--- config.mk ---
export PLATFORM = asap7
export DESIGN_NAME = alu_seq_flat
export DESIGN_NICKNAME = d
export VERILOG_FILES = /design/src/rtl/alu_pkg.sv /design/src/rtl/alu_seq_if.sv /design/src/rtl/alu_mul_iter.sv /design/src/rtl/alu_seq.sv /design/src/flat_wrapper.sv
export SDC_FILE = /design/constraint.sdc
export NUM_CORES = 1
export LEC_CHECK = 0
export ABC_AREA = 1
export CAP_MARGIN = 15
export CORE_UTILIZATION = 50
export CORNER = BC
export CTS_BUF_LIST = BUFx4_ASAP7_75t_R BUFx8_ASAP7_75t_R
export CTS_CLUSTER_DIAMETER = 8
export CTS_CLUSTER_SIZE = 12
export DETAILED_ROUTE_END_ITERATION = 8
export DONT_BUFFER_PORTS = 1
export HOLD_SLACK_MARGIN = 2.0
export PLACE_DENSITY = 0.74
export SLEW_MARGIN = 20
export SYNTH_ARGS = -nofsm -noshare
export SYNTH_HDL_FRONTEND = slang
export SYNTH_SLANG_ARGS = --single-unit
--- constraint.sdc ---
# times in ps, capacitances in fF
create_clock -name clk -period 910 [get_ports clk]
set_clock_uncertainty 15 [all_clocks]
set_input_delay 182 -clock clk [delete_from_list [all_inputs] [get_ports clk]]
set_output_delay 182 -clock clk [all_outputs]
set_load 1 [all_outputs]
--- src/rtl/alu_pkg.sv ---
// Shared opcode, state and flag definitions for the sequential ALU.
package alu_pkg;

    typedef enum logic [3:0] {
        CMD_ADD  = 4'h0,
        CMD_SHL  = 4'h1,
        CMD_SHR  = 4'h2,
        CMD_MOV  = 4'h3,
        CMD_OR   = 4'h4,
        CMD_XOR  = 4'h5,
        CMD_AND  = 4'h6,
        CMD_ADDI = 4'h7,
        CMD_BNE  = 4'h8,
        CMD_BEQ  = 4'h9,
        CMD_MOVI = 4'hA,
        CMD_MUL  = 4'hB,
        CMD_CLC  = 4'hC,
        CMD_CMP  = 4'hD,
        CMD_NOP  = 4'hF
    } alu_cmd_e;

    typedef enum logic [1:0] {
        IDLE  = 2'd0,
        SHIFT = 2'd1,
        MUL   = 2'd2
    } alu_state_e;

    // Registered status flags presented alongside the result.
    typedef struct packed {
        logic sc;
        logic zero;
        logic pari;
        logic equal;
    } alu_flags_t;

endpackage

--- src/rtl/alu_seq_if.sv ---
// Controller-to-ALU bundle: launch handshake, operands and registered results.
interface alu_seq_if #(
    parameter int unsigned WIDTH = 8,
    parameter int unsigned AMT_W = $clog2(WIDTH) + 1
);
    logic             start_i;
    logic [3:0]       cmd_i;
    logic [WIDTH-1:0] a_i;
    logic [WIDTH-1:0] b_i;
    logic [AMT_W-1:0] amt_i;
    logic             busy_o;
    logic             done_o;
    logic [WIDTH-1:0] rslt_o;
    logic [WIDTH-1:0] rslt_hi_o;
    logic             sc_o;
    logic             zero_o;
    logic             pari_o;
    logic             equal_o;

    modport master (
        output start_i, cmd_i, a_i, b_i, amt_i,
        input  busy_o, done_o, rslt_o, rslt_hi_o, sc_o, zero_o, pari_o, equal_o
    );

    modport slave (
        input  start_i, cmd_i, a_i, b_i, amt_i,
        output busy_o, done_o, rslt_o, rslt_hi_o, sc_o, zero_o, pari_o, equal_o
    );
endinterface

--- src/rtl/alu_mul_iter.sv ---
// Iterative unsigned shift-add multiplier, one multiplier bit per cycle.
// done_c/prod_c flag the final step combinationally so the owner can commit on that edge.
module alu_mul_iter #(
    parameter int unsigned WIDTH = 8
) (
    input  logic               clk,
    input  logic               rst_n,
    input  logic               start,
    input  logic [WIDTH-1:0]   a,
    input  logic [WIDTH-1:0]   b,
    output logic               busy,
    output logic               done_c,
    output logic [2*WIDTH-1:0] prod_c
);
    localparam int unsigned PW    = 2 * WIDTH;
    localparam int unsigned CNT_W = $clog2(WIDTH + 1);

    logic [PW-1:0]    mcand_q;
    logic [PW-1:0]    acc_q;
    logic [WIDTH-1:0] mplier_q;
    logic [CNT_W-1:0] cnt_q;
    logic             busy_q;

    // Partial product after consuming the current multiplier LSB.
    always_comb begin
        prod_c = acc_q + (mplier_q[0] ? mcand_q : '0);
        done_c = busy_q && (cnt_q == CNT_W'(1));
    end

    always_ff @(posedge clk or negedge rst_n) begin
        if (!rst_n) begin
            mcand_q  <= '0;
            acc_q    <= '0;
            mplier_q <= '0;
            cnt_q    <= '0;
            busy_q   <= 1'b0;
        end else if (start) begin
            mcand_q  <= PW'(a);
            acc_q    <= '0;
            mplier_q <= b;
            cnt_q    <= CNT_W'(WIDTH);
            busy_q   <= 1'b1;
        end else if (busy_q) begin
            acc_q    <= prod_c;
            mcand_q  <= mcand_q << 1;
            mplier_q <= mplier_q >> 1;
            cnt_q    <= cnt_q - CNT_W'(1);
            if (done_c) begin
                busy_q <= 1'b0;
            end
        end
    end

    assign busy = busy_q;

endmodule

--- src/rtl/alu_seq.sv ---
// Registered ALU with persistent carry, rotate-through-carry shifts and an
// iterative multiplier behind a start/busy/done handshake.
module alu_seq
    import alu_pkg::*;
#(
    parameter int unsigned WIDTH = 8,
    parameter int unsigned AMT_W = $clog2(WIDTH) + 1
) (
    input  logic      clk,
    input  logic      rst_n,
    alu_seq_if.slave  bus
);
    localparam int unsigned PW = 2 * WIDTH;

    alu_state_e       state_q, state_d;
    logic [WIDTH-1:0] rslt_q, rslt_d;
    logic [WIDTH-1:0] hi_q, hi_d;
    alu_flags_t       flags_q, flags_d;
    logic             done_q, done_d;
    logic             busy_q, busy_d;
    logic [WIDTH-1:0] sh_r_q, sh_r_d;
    logic             sh_c_q, sh_c_d;
    logic             sh_left_q, sh_left_d;
    logic [AMT_W-1:0] cnt_q, cnt_d;

    logic [WIDTH:0]   sum_c;
    logic [WIDTH-1:0] rot_r_c;
    logic             rot_c_c;
    logic             wr_rslt_c;
    logic             mul_start_c;
    logic             mul_busy;
    logic             mul_done_c;
    logic [PW-1:0]    mul_prod_c;

    alu_mul_iter #(
        .WIDTH (WIDTH)
    ) u_mul (
        .clk    (clk),
        .rst_n  (rst_n),
        .start  (mul_start_c),
        .a      (bus.a_i),
        .b      (bus.b_i),
        .busy   (mul_busy),
        .done_c (mul_done_c),
        .prod_c (mul_prod_c)
    );

    // One step of the (WIDTH+1)-bit rotate through the working carry.
    always_comb begin
        if (sh_left_q) begin
            {rot_c_c, rot_r_c} = {sh_r_q, sh_c_q};
        end else begin
            {rot_r_c, rot_c_c} = {sh_c_q, sh_r_q};
        end
    end

    always_comb begin
        state_d     = state_q;
        rslt_d      = rslt_q;
        hi_d        = hi_q;
        flags_d     = flags_q;
        done_d      = 1'b0;
        busy_d      = busy_q;
        sh_r_d      = sh_r_q;
        sh_c_d      = sh_c_q;
        sh_left_d   = sh_left_q;
        cnt_d       = cnt_q;
        wr_rslt_c   = 1'b0;
        mul_start_c = 1'b0;
        sum_c       = (WIDTH+1)'(bus.a_i) + (WIDTH+1)'(bus.b_i) + (WIDTH+1)'(flags_q.sc);

        unique case (state_q)
            IDLE: begin
                if (bus.start_i) begin
                    done_d = 1'b1;
                    case (bus.cmd_i)
                        CMD_ADD, CMD_ADDI: begin
                            {flags_d.sc, rslt_d} = sum_c;
                            hi_d      = '0;
                            wr_rslt_c = 1'b1;
                        end
                        CMD_OR, CMD_XOR, CMD_AND: begin
                            if (bus.cmd_i == CMD_OR) begin
                                rslt_d = bus.a_i | bus.b_i;
                            end else if (bus.cmd_i == CMD_XOR) begin
                                rslt_d = bus.a_i ^ bus.b_i;
                            end else begin
                                rslt_d = bus.a_i & bus.b_i;
                            end
                            flags_d.sc = 1'b0;
                            hi_d       = '0;
                            wr_rslt_c  = 1'b1;
                        end
                        CMD_BNE, CMD_BEQ, CMD_CMP: begin
                            flags_d.equal = (bus.a_i == bus.b_i);
                        end
                        CMD_CLC: begin
                            flags_d.sc = 1'b0;
                            hi_d       = '0;
                        end
                        CMD_SHL, CMD_SHR: begin
                            if (bus.amt_i == '0) begin
                                rslt_d    = bus.a_i;
                                hi_d      = '0;
                                wr_rslt_c = 1'b1;
                            end else begin
                                done_d    = 1'b0;
                                busy_d    = 1'b1;
                                state_d   = SHIFT;
                                sh_r_d    = bus.a_i;
                                sh_c_d    = flags_q.sc;
                                sh_left_d = (bus.cmd_i == CMD_SHL);
                                cnt_d     = bus.amt_i;
                            end
                        end
                        CMD_MUL: begin
                            done_d      = 1'b0;
                            busy_d      = 1'b1;
                            state_d     = MUL;
                            mul_start_c = 1'b1;
                        end
                        default: begin
                            // MOV, MOVI, NOP and unused encodings pass A through.
                            rslt_d     = bus.a_i;
                            flags_d.sc = 1'b0;
                            hi_d       = '0;
                            wr_rslt_c  = 1'b1;
                        end
                    endcase
                end
            end
            SHIFT: begin
                sh_r_d = rot_r_c;
                sh_c_d = rot_c_c;
                if (cnt_q == AMT_W'(1)) begin
                    rslt_d     = rot_r_c;
                    flags_d.sc = rot_c_c;
                    hi_d       = '0;
                    wr_rslt_c  = 1'b1;
                    done_d     = 1'b1;
                    busy_d     = 1'b0;
                    state_d    = IDLE;
                end else begin
                    cnt_d = cnt_q - AMT_W'(1);
                end
            end
            MUL: begin
                if (mul_done_c) begin
                    rslt_d     = mul_prod_c[WIDTH-1:0];
                    hi_d       = mul_prod_c[PW-1:WIDTH];
                    flags_d.sc = |mul_prod_c[PW-1:WIDTH];
                    wr_rslt_c  = 1'b1;
                    done_d     = 1'b1;
                    busy_d     = 1'b0;
                    state_d    = IDLE;
                end else if (!mul_busy) begin
                    // Engine idle without finishing: recover to IDLE rather than hang.
                    busy_d  = 1'b0;
                    state_d = IDLE;
                end
            end
            default: begin
                busy_d  = 1'b0;
                state_d = IDLE;
            end
        endcase

        if (wr_rslt_c) begin
            flags_d.zero = (rslt_d == '0);
            flags_d.pari = ^rslt_d;
        end
    end

    always_ff @(posedge clk or negedge rst_n) begin
        if (!rst_n) begin
            state_q   <= IDLE;
            rslt_q    <= '0;
            hi_q      <= '0;
            flags_q   <= '0;
            done_q    <= 1'b0;
            busy_q    <= 1'b0;
            sh_r_q    <= '0;
            sh_c_q    <= 1'b0;
            sh_left_q <= 1'b0;
            cnt_q     <= '0;
        end else begin
            state_q   <= state_d;
            rslt_q    <= rslt_d;
            hi_q      <= hi_d;
            flags_q   <= flags_d;
            done_q    <= done_d;
            busy_q    <= busy_d;
            sh_r_q    <= sh_r_d;
            sh_c_q    <= sh_c_d;
            sh_left_q <= sh_left_d;
            cnt_q     <= cnt_d;
        end
    end

    assign bus.busy_o    = busy_q;
    assign bus.done_o    = done_q;
    assign bus.rslt_o    = rslt_q;
    assign bus.rslt_hi_o = hi_q;
    assign bus.sc_o      = flags_q.sc;
    assign bus.zero_o    = flags_q.zero;
    assign bus.pari_o    = flags_q.pari;
    assign bus.equal_o   = flags_q.equal;

endmodule

--- src/flat_wrapper.sv ---
// flat-port wrapper written by rule: the top's interface ports become plain ports
module alu_seq_flat import alu_pkg::*;
#(
    parameter int unsigned WIDTH = 8,
    parameter int unsigned AMT_W = $clog2(WIDTH) + 1
)
  (clk, rst_n, bus_start_i, bus_cmd_i, bus_a_i, bus_b_i, bus_amt_i, bus_busy_o, bus_done_o, bus_rslt_o, bus_rslt_hi_o, bus_sc_o, bus_zero_o, bus_pari_o, bus_equal_o);
  alu_seq_if #(.WIDTH(WIDTH), .AMT_W(AMT_W)) bus_i ();
  input  logic clk;
  input  logic rst_n;
  input wire logic [$bits(bus_i.start_i)-1:0] bus_start_i;
  input wire logic [$bits(bus_i.cmd_i)-1:0] bus_cmd_i;
  input wire logic [$bits(bus_i.a_i)-1:0] bus_a_i;
  input wire logic [$bits(bus_i.b_i)-1:0] bus_b_i;
  input wire logic [$bits(bus_i.amt_i)-1:0] bus_amt_i;
  output wire logic [$bits(bus_i.busy_o)-1:0] bus_busy_o;
  output wire logic [$bits(bus_i.done_o)-1:0] bus_done_o;
  output wire logic [$bits(bus_i.rslt_o)-1:0] bus_rslt_o;
  output wire logic [$bits(bus_i.rslt_hi_o)-1:0] bus_rslt_hi_o;
  output wire logic [$bits(bus_i.sc_o)-1:0] bus_sc_o;
  output wire logic [$bits(bus_i.zero_o)-1:0] bus_zero_o;
  output wire logic [$bits(bus_i.pari_o)-1:0] bus_pari_o;
  output wire logic [$bits(bus_i.equal_o)-1:0] bus_equal_o;
  assign bus_i.start_i = bus_start_i;
  assign bus_i.cmd_i = bus_cmd_i;
  assign bus_i.a_i = bus_a_i;
  assign bus_i.b_i = bus_b_i;
  assign bus_i.amt_i = bus_amt_i;
  assign bus_busy_o = bus_i.busy_o;
  assign bus_done_o = bus_i.done_o;
  assign bus_rslt_o = bus_i.rslt_o;
  assign bus_rslt_hi_o = bus_i.rslt_hi_o;
  assign bus_sc_o = bus_i.sc_o;
  assign bus_zero_o = bus_i.zero_o;
  assign bus_pari_o = bus_i.pari_o;
  assign bus_equal_o = bus_i.equal_o;
  alu_seq #(.WIDTH(WIDTH), .AMT_W(AMT_W)) u_core (.clk(clk), .rst_n(rst_n), .bus(bus_i));
endmodule
==> key figures, run 1 <==
Run status
  • Outcome: finished, final reports clean

Routing
  • Via/cell ratio: approximately 7.2
  • Detail Route Antenna Nets: 0
  • Drt total wl: 2030 um
  • Via count: 7,139
  • DRC violations left: 0
  • Drt wl/cell: between 2 and 2.5 um
  • Iter 0 DRT Violations: 194
  • 1st-pass router iterations: 3

Synthesis
  • Post-synthesis cell type count: 39
  • Synth top area share: between 30% and 40%
  • Commonest cells in the netlist: INVx1, NOR2x1, AO21x1
  • Area contributors post-synth: DFFASRHQNx1, NOR2x1, AO21x1, NAND2x1, INVx1
  • Post-Syn Area: 99.7 um^2
  • Ys flop type: DFFASRHQNx1
  • Seq/Total Area, Yosys: 31.5%
  • Post-synth top area cell: DFFASRHQNx1
  • Synth warn: 1
  • Cell count after synthesis: approximately 810
  • Post-Syn Area per Cell: 0.123 um^2
  • Top-count cell post-synth: INVx1
  • Synth Register Bits: 83
  • Async set or reset register ratio after synthesis: 100%

GRT
  • Vias in the first global route: 6,239
  • Total gr overflow: 0
  • First-pass GRT wire length: 3200 um
  • GRT Util Overall: 9.51%
  • Largest net degree at the start of global routing: 84

Layout
  • Synthesis-to-layout area growth: 6.18%
  • Fin nets: 913
  • Layout cell share with drive strength beyond 1: 17.7%
  • Post-route insts no fill: 991
  • Filler Cells Inserted: 1,086
  • Antenna Cells: 0

Setup path
  • CP max-delay cell: NOR2x1
  • Data required, critical path: between 900 and 1000 ps
  • FF-to-FF path depth: 8
  • Worst-path maximum fanout: 37
  • Worst flop-to-flop path startpoint: u_core.state_q[1]
  • Worst setup SP type: primary input
  • End of the critical path: u_core.u_mul.cnt_q[3]
  • CP peak stage delay: 67 ps
  • WP data arrival: approximately 480 ps
  • Critical path, cell by cell: INVx1, NOR2x1, AND2x2, NOR2x1, INVx1, AND3x1, OAI21x1, AO21x1
  • CP Depth: 8
  • FF-to-FF setup slack: 493 ps
  • Critical Path Start: bus_start_i
  • Critical path type: in -> reg
  • Buf/Inv on CP: 2
  • Family with the most delay on the worst path: simple AND/OR/NAND/NOR gates
  • R2r endpoint: u_core.u_mul.cnt_q[3]
  • Crit. End Element: register

Clocking
  • Resized cells post-CTS: 0
  • Worst skew pair latency: a little under 50 ps
  • Setup Buffers After CTS: 0
  • Max Root-Sink Buffers: 2
  • Clock Sink Count: 83
  • Clock root cell: BUFx4
  • Clock-pin slew on the worst setup and hold paths: 18 ps
  • H-tree depth: 3
  • Number of CTS-inserted buffers: 9
  • CTS tree: built
  • Hold-fix buffers, CTS: 0

Flow run
  • Max Cap Viol: 0

STA
  • Final Hold Fails: 0
  • Fin crit share: 49.6%
  • Worst Tran Pin Value: around 150 ps
  • Final Max Slew Viols: 0
  • Rel. slew slack: 51.6%
  • Setup Viol. Count Final: 0
  • Unrepaired setup endpoints after global routing: false
  • Setup tns final: 0 ps
  • Minimum clock period: ~450 ps
  • F_max: ~2.2 GHz

Hold path
  • Worst hold path type: reg -> reg
  • Hold path depth: 1

Placement
  • Dpl cells: 975
  • GPL Wtd Cong: ~0.58
  • DP HPWL: 1610 um
  • # port buffers: 0

Floorplan
  • Number of core rows: 52
  • Core area: between 150 and 200 um^2
  • Die width: roughly 16 um
  • Die Y: 16.1 um
  • Ports: 49
  • Die ar.: ~260 um^2
  • Starting Density: between 50% and 60%

Power and ir drop
  • Pleak: 55.6 nW
  • Pwr Density: 7160 mW/mm^2
  • Net switching power: about 350 uW
  • Peak supply drop: 0.00164 V
  • Sw frac: 46.2%
  • Clock Power Share: 11.2%
  • Cell internal pwr: 408 uW
  • Comb power frac: 57.6%
  • Reg power frac: 31.2%
==> worst min-delay path by stage <==
stage / start / slack [ps] / to
2_1_floorplan: u_core.u_mul.mcand_q[15] / 23 / u_core.u_mul.mcand_q[15]
3_3_place_gp: u_core.u_mul.mcand_q[15] / 25 / u_core.u_mul.mcand_q[15]
3_5_place_dp: u_core.u_mul.acc_q[3] / 24 / u_core.u_mul.acc_q[3]
4_1_cts: u_core.u_mul.mcand_q[15] / 25 / u_core.u_mul.mcand_q[15]
5_1_grt: u_core.u_mul.acc_q[5] / 26 / u_core.u_mul.acc_q[5]
6_report: u_core.u_mul.mcand_q[15] / 25 / u_core.u_mul.mcand_q[15]
==> placed cells by master (no fill, tap or decap), types with 10 or more instances in the layout <==
master and count:
TIEHIx1 83, AO32x1 12, INVx2 11, AND3x1 21
NOR2x1 98, NAND2x2 16, AO21x1 87, OA21x2 23
DFFASRHQNx1 83, INVx1 127, AND2x2 42, XNOR2x2 11
OAI21x1 46, AOI21x1 33, NAND2x1 66, XOR2x2 17
AO22x1 30, NAND3x1 10, BUFx4 11
==> through the flow <==
stage                     worst slack, ps  util, %  instance area [um^2]  hold slack, ps  total power, mW
after floorplan                       490        -                   103            22.9            0.641
after global placement                424     52.7                   104            24.7            0.672
after CTS                             469     53.5                   106            25.0            0.758
final                                 459     53.5                   106            25.0            0.758
after detailed placement              419     52.7                   104            24.2            0.675
after global routing                  454     53.5                   106            25.7            0.787
==> power by group through the flow <==
stage          registers [mW]  logic, mW  clock network [mW]
2_1_floorplan           0.229      0.412                   0
3_3_place_gp            0.239      0.432                   0
3_5_place_dp            0.240      0.435                   0
4_1_cts                 0.236      0.436              0.0855
5_1_grt                 0.240      0.457              0.0901
6_report                0.237      0.437              0.0846
==> flip-flops by register name (all words and copies together), names as in the netlist, 2 cells and up <==
register and count:
u_core.u_mul.mplier_q 8, u_core.u_mul.acc_q 16, u_core.u_mul.cnt_q 4, u_core.bus.rslt_o 8
u_core.state_q 2, u_core.sh_r_q 8, u_core.bus.rslt_hi_o 8, u_core.u_mul.mcand_q 16
u_core.cnt_q 4
==> layout make-up <==
cell class | instances | area (um^2) | area share (%)
Sequential cell | 83 | 31.5 | 29.7
Tie cell | 83 | 3.63 | 3.43
Inverter | 143 | 6.58 | 6.21
Tap cell | 104 | 3.03 | 2.86
Clock buffer | 12 | 1.30 | 1.23
Multi-Input combinational cell | 562 | 59.6 | 56.3
Clock inverter | 4 | 0.306 | 0.289
==> logic make-up (layout without fill, tap and decap cells) <==
group,after synthesis,count (layout),share of synthesized area [%]
adder cells (fa/ha/maj),6,6,1.08
XOR/XNOR,31,31,5.03
AO/OA/AOI/OAI,245,245,26.6
other,1,83,0.0439
flip-flops,83,83,31.5
AND/OR/NAND/NOR,280,280,27.0
buffers and inverters,165,159,8.65
==> worst reg2reg max path, stage by stage, from the launching register on <==
cell,delay (ps)
DFFASRHQNx1,62
NAND2x1,35
NOR2x1,68
AND2x2,57
NOR2x1,73
INVx1,49
AND3x1,23
OAI21x1,10
AO21x1,13
==> metal layers <==
metal	GRT usage [%]	routed length, um	vias to the layer above
M1	-	-	2694
M2	23.9	785	3989
M3	18.1	955	421
M4	2.72	251	35
M5	1.87	35	0
M6	0	0	0
M7	0	0	-
(Power assumes the default switching activity.)
==> run 2: changes to the inputs <==
- ABC_AREA: 1 -> 0
- PLACE_DENSITY: 0.74 -> 0.76
- clock period: 910 -> 407 ps (I/O delays scaled with it)
==> key figures, run 2 <==
Run status
  • Outcome: finished, final reports clean

Layout
  • Most common cell after layout, fill and taps aside: INVx1
  • Most frequent cells in the layout: INVx1, DFFASRHQNx1, TIEHIx1
  • Top flop regs: u_core.u_mul.acc_q: 16 flops, u_core.u_mul.mcand_q: 16 flops
  • Layout cell share with drive strength beyond 1: 31.3% (+14 points)
  • Fin nets: 840 (-8.0%)
  • Synthesis-to-layout area growth: 5.13%
  • Antenna Cells: 0 (unchanged)

STA
  • Rel. slew slack: 51.2% (-0.37 points)
  • Final Max Slew Viols: 0 (unchanged)
  • Minimum clock period: 396 ps
  • F_max: 2.53 GHz
  • Worst Tran Pin Value: 156 ps (+1.17 ps)
  • Setup Viol. Count Final: 0 (unchanged)
  • Final Hold Fails: 0 (unchanged)
  • Setup tns final: 0 ps (unchanged)
  • Fin crit share: between 90% and 100%
  • Hold_ws: 6.89 ps (-18.1 ps)

Floorplan
  • Core area: 192 um^2 (-3.1%)
  • Starting Density: 50.8% (+0.42 points)
  • Ports: 49 (unchanged)
  • Die width: 16.0 um (-0.98%)
  • Die Y: 16.0 um (-0.98%)
  • Number of core rows: 51 (-1.9%)
  • Die ar.: 255 um^2 (-2.0%)

Synthesis
  • Top-count cell post-synth: INVx1
  • Area contributors post-synth: DFFASRHQNx1, AO21x1, OA211x2, NAND2x1, XNOR2x2
  • Cell count after synthesis: 755 (-6.9%)
  • Async set or reset register ratio after synthesis: 100% (unchanged)
  • Post-synth top area cell: DFFASRHQNx1
  • Commonest cells in the netlist: INVx1, DFFASRHQNx1, AO21x1
  • Seq/Total Area, Yosys: 32.3% (+0.72 points)
  • Post-synthesis cell type count: 49 (+26%)
  • Synth Register Bits: 83 (unchanged)
  • Synth warn: 1 (unchanged)
  • Ys flop type: DFFASRHQNx1
  • Synth top area share: 32.3% (+0.72 points)
  • Post-Syn Area: 97.5 um^2 (-2.2%)
  • Post-Syn Area per Cell: 0.129 um^2 (+5.0%)

Setup path
  • Crit. End Element: register
  • Data required, critical path: 428 ps (-510 ps)
  • Family with the most delay on the worst path: simple AND/OR/NAND/NOR gates
  • CP peak stage delay: 52 ps (-15 ps)
  • CP Depth: 15 (+7)
  • Worst-path maximum fanout: 4 (-89%)
  • WP data arrival: 417 ps (-63 ps)
  • Buf/Inv on CP: 1 (-1)
  • Critical path type: reg -> reg
  • Critical path, cell by cell: OR3x1, FAx1, FAx1, AO22x1, OR3x1, NAND2x1, XNOR2x2, AOI221x1, AND4x1, INVx2, OR3x1, AO221x1, AND4x1, XNOR2x1, OA21x2
  • Worst setup SP type: register
  • CP most frequent cell: OR3x1
  • CP max-delay cell: DFFASRHQNx1
  • FF-to-FF path depth: 15 (+7)

GRT
  • Vias in the first global route: 6,125 (-1.8%)
  • First-pass GRT wire length: 3220 um (+0.56%)
  • Total gr overflow: 0 (unchanged)
  • GRT Util Overall: 9.75% (+0.23 points)
  • Largest net degree at the start of global routing: 73 (-13%)

Clocking
  • Clock root cell: BUFx4
  • Max Root-Sink Buffers: 2 (unchanged)
  • Clock Sink Count: 83 (unchanged)
  • Number of CTS-inserted buffers: 9 (unchanged)
  • Clock-pin slew on the worst setup and hold paths: 19 ps (about the same)
  • CTS tree: built
  • H-tree depth: 3 (unchanged)
  • Worst skew pair latency: 50 ps (about the same)

Routing
  • WL M3: 1020 um (+6.6%)
  • Drt wl/cell: 2.28 um (+11%)
  • Detail Route Antenna Nets: 0 (unchanged)
  • Drt total wl: 2090 um (+2.8%)
  • M4 Wirelength: 264 um (+5.2%)
  • Via count: 7,107 (-0.45%)
  • 1st-pass router iterations: 4 (+1)
  • Wl on M2: 759 um (-3.3%)
  • DRC violations left: 0 (unchanged)
  • Iter 0 DRT Violations: 206 (+6.2%)
  • Via/cell ratio: 7.78 (+7.9%)

Placement
  • GPL Wtd Cong: 0.575 (-0.21%)
  • # port buffers: 0 (unchanged)
  • DP HPWL: 1570 um (-2.5%)

Hold path
  • Worst hold path type: in -> async

Power and ir drop
  • Peak supply drop: 0.00642 V (+290%)
  • Net switching power: 1.08 mW (+210%)
  • Pleak: 55.9 nW (+0.53%)
  • Sw frac: 42.5% (-3.7 points)
  • Comb power frac: 67.2% (+9.6 points)
  • Reg power frac: 26.0% (-5.2 points)
  • Cell internal pwr: 1.46 mW (+260%)
  • Clock Power Share: 6.7% (-4.5 points)
  • Pwr Density: 24,700 mW/mm^2 (+240%)

Flow run
  • Max Cap Viol: 0 (unchanged)
[run 2: cell count changes after synthesis, moves of 15 or more]
| cell | previous run | this run |
|---|---|---|
| NOR2x1 | 98 | 36 |
| OA211x2 | 1 | 45 |
| INVx1 | 127 | 86 |
| BUFx2 | 15 | 44 |
| OAI21x1 | 46 | 18 |
| AO22x1 | 30 | 3 |
| AO21x1 | 87 | 62 |
| OR2x2 | 4 | 27 |
| OR3x1 | 4 | 27 |
| XNOR2x2 | 11 | 31 |
| AOI21x1 | 33 | 14 |
| OA21x2 | 23 | 42 |
| MAJx2 | 2 | 17 |
| NAND2x2 | 16 | 1 |
[run 2: kinds of logic after synthesis]
kind of cell / count (synthesis) / share of synthesized area (%)
AOI/OAI and AO/OA: 231 / 27.2
DFF: 83 / 32.3
other: 1 / 0.0449
adders and majority gates: 21 / 3.13
xor gates and xnor gates: 45 / 7.45
and+or+nand+nor: 233 / 21.8
buffers and inverters: 141 / 8.19
[run 2: repair_timing]
item,4_1_cts,5_1_grt
resized for setup,0,3
hold buffers,1,0
endpoints found under the hold margin,12,0
setup buffers,0,3
endpoints found under the setup margin,0,1
[run 2: final timing paths]
check | startpoint | end | slack (ps)
setup / recovery | u_core.u_mul.mplier_q[0] | u_core.bus.pari_o | 11
hold / removal | rst_n | u_core.sh_r_q[4] | 7
setup reg to reg | u_core.u_mul.mplier_q[0] | u_core.bus.pari_o | 11
hold reg to reg | u_core.bus.rslt_hi_o[6] | u_core.bus.rslt_hi_o[6] | 24
max in group asynchronous | rst_n | u_core.cnt_q[1] | 343
min in group clk | bus_b_i[7] | u_core.u_mul.mplier_q[7] | 16
[run 2: final cells by class]
cell class / count / area, um^2
fillers: 1028 / 89.3
multi-input cells: 530 / 58.0
flip-flops and latches: 83 / 31.5
inverters: 88 / 3.89
tie cells: 83 / 3.63
well taps: 102 / 2.97
repair buffers: 14 / 1.24
clock buffers: 9 / 0.919
clock inverters: 5 / 0.379
[run 2: power groups by stage]
stage | sequential, mW | clock [mW] | combinational (mW)
finish | 0.659 | 0.170 | 1.70
global route | 0.668 | 0.180 | 1.77
CTS | 0.658 | 0.171 | 1.69
detailed placement | 0.665 | 0 | 1.68
global placement | 0.663 | 0 | 1.67
floorplan | 0.623 | 0 | 1.62
[run 2: stage by stage]
stage	instances	power, mW	cell area (um^2)	worst slack (ps)	utilization (%)
after detailed placement	896	2.35	101	11.5	52.6
after floorplan	837	2.25	101	-13.1	-
after CTS	911	2.52	102	9.43	53.3
after global placement	896	2.33	101	14.9	52.6
final	914	2.53	103	11.2	53.4
after global routing	914	2.62	103	-0.761	53.4
[run 2: metal layers]
metal	GRT usage [%]	vias to the layer above	part of all wire, %
M4	2.80	43	13
M5	2.34	0	2.0
M2	22.9	3950	36
M1	-	2611	-
M6	0	0	0
M3	19.5	503	49
M7	0	-	0
==> run 3: changes to the inputs <==
- PLACE_DENSITY: 0.76 -> 0.74
- RECOVER_POWER: not set -> 50
- clock period: 407 -> 375 ps (I/O delays scaled with it)
==> key figures, run 3 (synthesized netlist as in run 2, its figures left out) <==
Run status
  • Outcome: complete, but fails checks
  • Failing checks: negative setup slack

Clocking
  • CTS tree: built
  • Number of CTS-inserted buffers: 9 (unchanged)
  • Clock-pin slew on the worst setup and hold paths: 21 ps (+2 ps)
  • Worst skew pair latency: 50 ps (about the same)
  • Max Root-Sink Buffers: 2 (unchanged)
  • Clock root cell: BUFx4
  • Clock Sink Count: 83 (unchanged)
  • H-tree depth: 3 (unchanged)

Power and ir drop
  • Reg power frac: 24.9% (-1.1 points)
  • Clock Power Share: 7.4% (+0.7 points)
  • Comb power frac: 67.8% (+0.6 points)
  • Pwr Density: 27,200 mW/mm^2 (+10%)
  • Peak supply drop: 0.00733 V (+14%)
  • Net switching power: 1.19 mW (+10%)
  • Pleak: 57.6 nW (+3.0%)
  • Tot Pwr: 2.84 mW (+12%)
  • Cell internal pwr: 1.66 mW (+14%)
  • Sw frac: 41.8% (-0.72 points)

Floorplan
  • Number of core rows: 51 (unchanged)
  • Ports: 49 (unchanged)
  • Die ar.: 255 um^2 (unchanged)
  • Core area: 192 um^2 (unchanged)
  • Die width: 16.0 um (unchanged)
  • Die Y: 16.0 um (unchanged)
  • Starting Density: 50.8% (unchanged)

Layout
  • Post-route cell area: 104 um^2 (+1.8%)
  • Layout cell share with drive strength beyond 1: 32.9% (+1.7 points)
  • Antenna Cells: 0 (unchanged)
  • Fin nets: 858 (+2.1%)
  • Area of the multi-input gates: 58.0 um^2 (unchanged)
  • Top flop regs: u_core.u_mul.acc_q: 16 flops, u_core.u_mul.mcand_q: 16 flops
  • Synthesis-to-layout area growth: 7.06%
  • Most common cell after layout, fill and taps aside: INVx1
  • Post-route insts no fill: 934 (+2.2%)
  • Filler Cells Inserted: 1,055 (+2.6%)
  • Sequential Area: 31.5 um^2 (unchanged)
  • Most frequent cells in the layout: INVx1, DFFASRHQNx1, TIEHIx1

Setup path
  • Critical path, cell by cell: BUFx3, OR2x2, FAx1, FAx1, AO22x1, OR3x1, NAND2x1, XNOR2x2, AOI221x1, AND4x1, INVx2, OR3x1, AO221x1, AND4x1, XNOR2x1, OA21x2
  • CP max-delay cell: DFFASRHQNx1
  • WP data arrival: 405 ps (-12 ps)
  • Critical path type: reg -> reg
  • Worst setup SP type: register
  • Data required, critical path: 395 ps (-33 ps)
  • Crit. End Element: register
  • CP peak stage delay: 45 ps (-8 ps)
  • Worst-path maximum fanout: 3 (-1)

STA
  • Worst Tran Pin Value: 281 ps (+125 ps)
  • Unrepaired setup endpoints after global routing: true
  • Rel. slew slack: 12.3% (-39 points)
  • Fin crit share: 103% (+5.4 points)
  • Minimum clock period: 385 ps (-10.9 ps)
  • F_max: 2.60 GHz (+2.8%)
  • Final Hold Fails: 0 (unchanged)
  • Final Max Slew Viols: 0 (unchanged)
  • Setup Viol. Count Final: 1 (+1)
  • Setup ws final: -9.89 ps (-21.1 ps)

Routing
  • 1st-pass router iterations: 4 (unchanged)
  • Via count: 7,107 (unchanged)
  • WL M3: 1050 um (+2.9%)
  • Detail Route Antenna Nets: 0 (unchanged)
  • M4 Wirelength: 228 um (-14%)
  • Iter 0 DRT Violations: 172 (-17%)
  • Via/cell ratio: 7.61 (-2.1%)
  • Drt total wl: 2080 um (-0.48%)
  • Wl on M2: 761 um (+0.26%)
  • Drt wl/cell: 2.22 um (-2.6%)
  • DRC violations left: 0 (unchanged)

GRT
  • Vias in the first global route: 6,156 (+0.51%)
  • Total gr overflow: 0 (unchanged)
  • Largest net degree at the start of global routing: 84 (+15%)
  • First-pass GRT wire length: 3220 um (about the same)
  • GRT Util Overall: 9.75% (about the same)

Flow run
  • Max Cap Viol: 0 (unchanged)

Hold path
  • Worst hold path type: in -> reg

Placement
  • Dpl cells: 912 (+1.8%)
  • DP HPWL: 1580 um (+0.73%)
  • Cell Area, Placed: 102 um^2 (+1.4%)
  • GPL Wtd Cong: 0.584 (+1.5%)
  • # port buffers: 0 (unchanged)
  • Place WS: -6.21 ps (-17.7 ps)
-- run 3: final cells by class --
type	instances	share of cell area, %
clock buffer	11	1.15
timing repair buffer	32	2.67
sequential	83	30.1
multi-input combinational	530	55.6
inverter	88	3.73
clock inverter	5	0.419
tap	102	2.85
tie	83	3.48
-- run 3: stage by stage --
stage	hold slack, ps	utilization (%)	setup TNS [ps]
after floorplan	22.4	-	-204
after global placement	23.6	53.3	-2.43
after detailed placement	23.9	53.3	-6.21
after CTS	8.59	54.3	-5.46
after global routing	6.38	54.4	-25.1
final	9.31	54.4	-9.89
-- run 3: timing repair --
item,in CTS,in global routing
hold buffers,1,0
endpoints found under the hold margin,83,0
cloned,0,0
setup endpoints to repair,2,4
pin swaps,4,4
setup buffers,2,3
-- run 3: path summary, 6_finish.rpt --
kind	cells past startpoint	slack, ps	startpoint	end
max	16	-10	u_core.u_mul.mplier_q[0]	u_core.bus.pari_o
min	1	9	bus_b_i[7]	u_core.u_mul.mplier_q[7]
max reg2reg	16	-10	u_core.u_mul.mplier_q[0]	u_core.bus.pari_o
min reg2reg	1	24	u_core.bus.rslt_hi_o[4]	u_core.bus.rslt_hi_o[4]
max in group asynchronous	1	224	rst_n	u_core.bus.rslt_o[5]
min in group asynchronous	1	62	rst_n	u_core.sh_r_q[4]
-- run 3: layer usage --
metal / global-route usage (%) / part of all wire, % / up-vias
M1: - / - / 2645
M4: 2.90 / 11 / 37
M3: 19.8 / 51 / 434
M5: 1.99 / 1.8 / 0
M2: 22.8 / 37 / 3991
M7: 0 / 0 / -
M6: 0 / 0 / 0
-- run 3: power by group through the flow --
stage | clock network [mW] | registers (mW) | logic [mW]
2_1_floorplan | 0 | 0.676 | 1.76
3_3_place_gp | 0 | 0.714 | 1.88
3_5_place_dp | 0 | 0.715 | 1.89
4_1_cts | 0.210 | 0.706 | 1.91
5_1_grt | 0.219 | 0.720 | 2.01
6_report | 0.209 | 0.707 | 1.93
-- run 3: critical path: cells and delay by family (launching register included) --
family                   cells  cell delay, ps
AND/OR/NAND/NOR              6             120
XOR/XNOR                     2              37
adder cells (fa/ha/maj)      2              54
AO/OA/AOI/OAI                4              73
buffers and inverters        2              26
flip-flops                   1              44
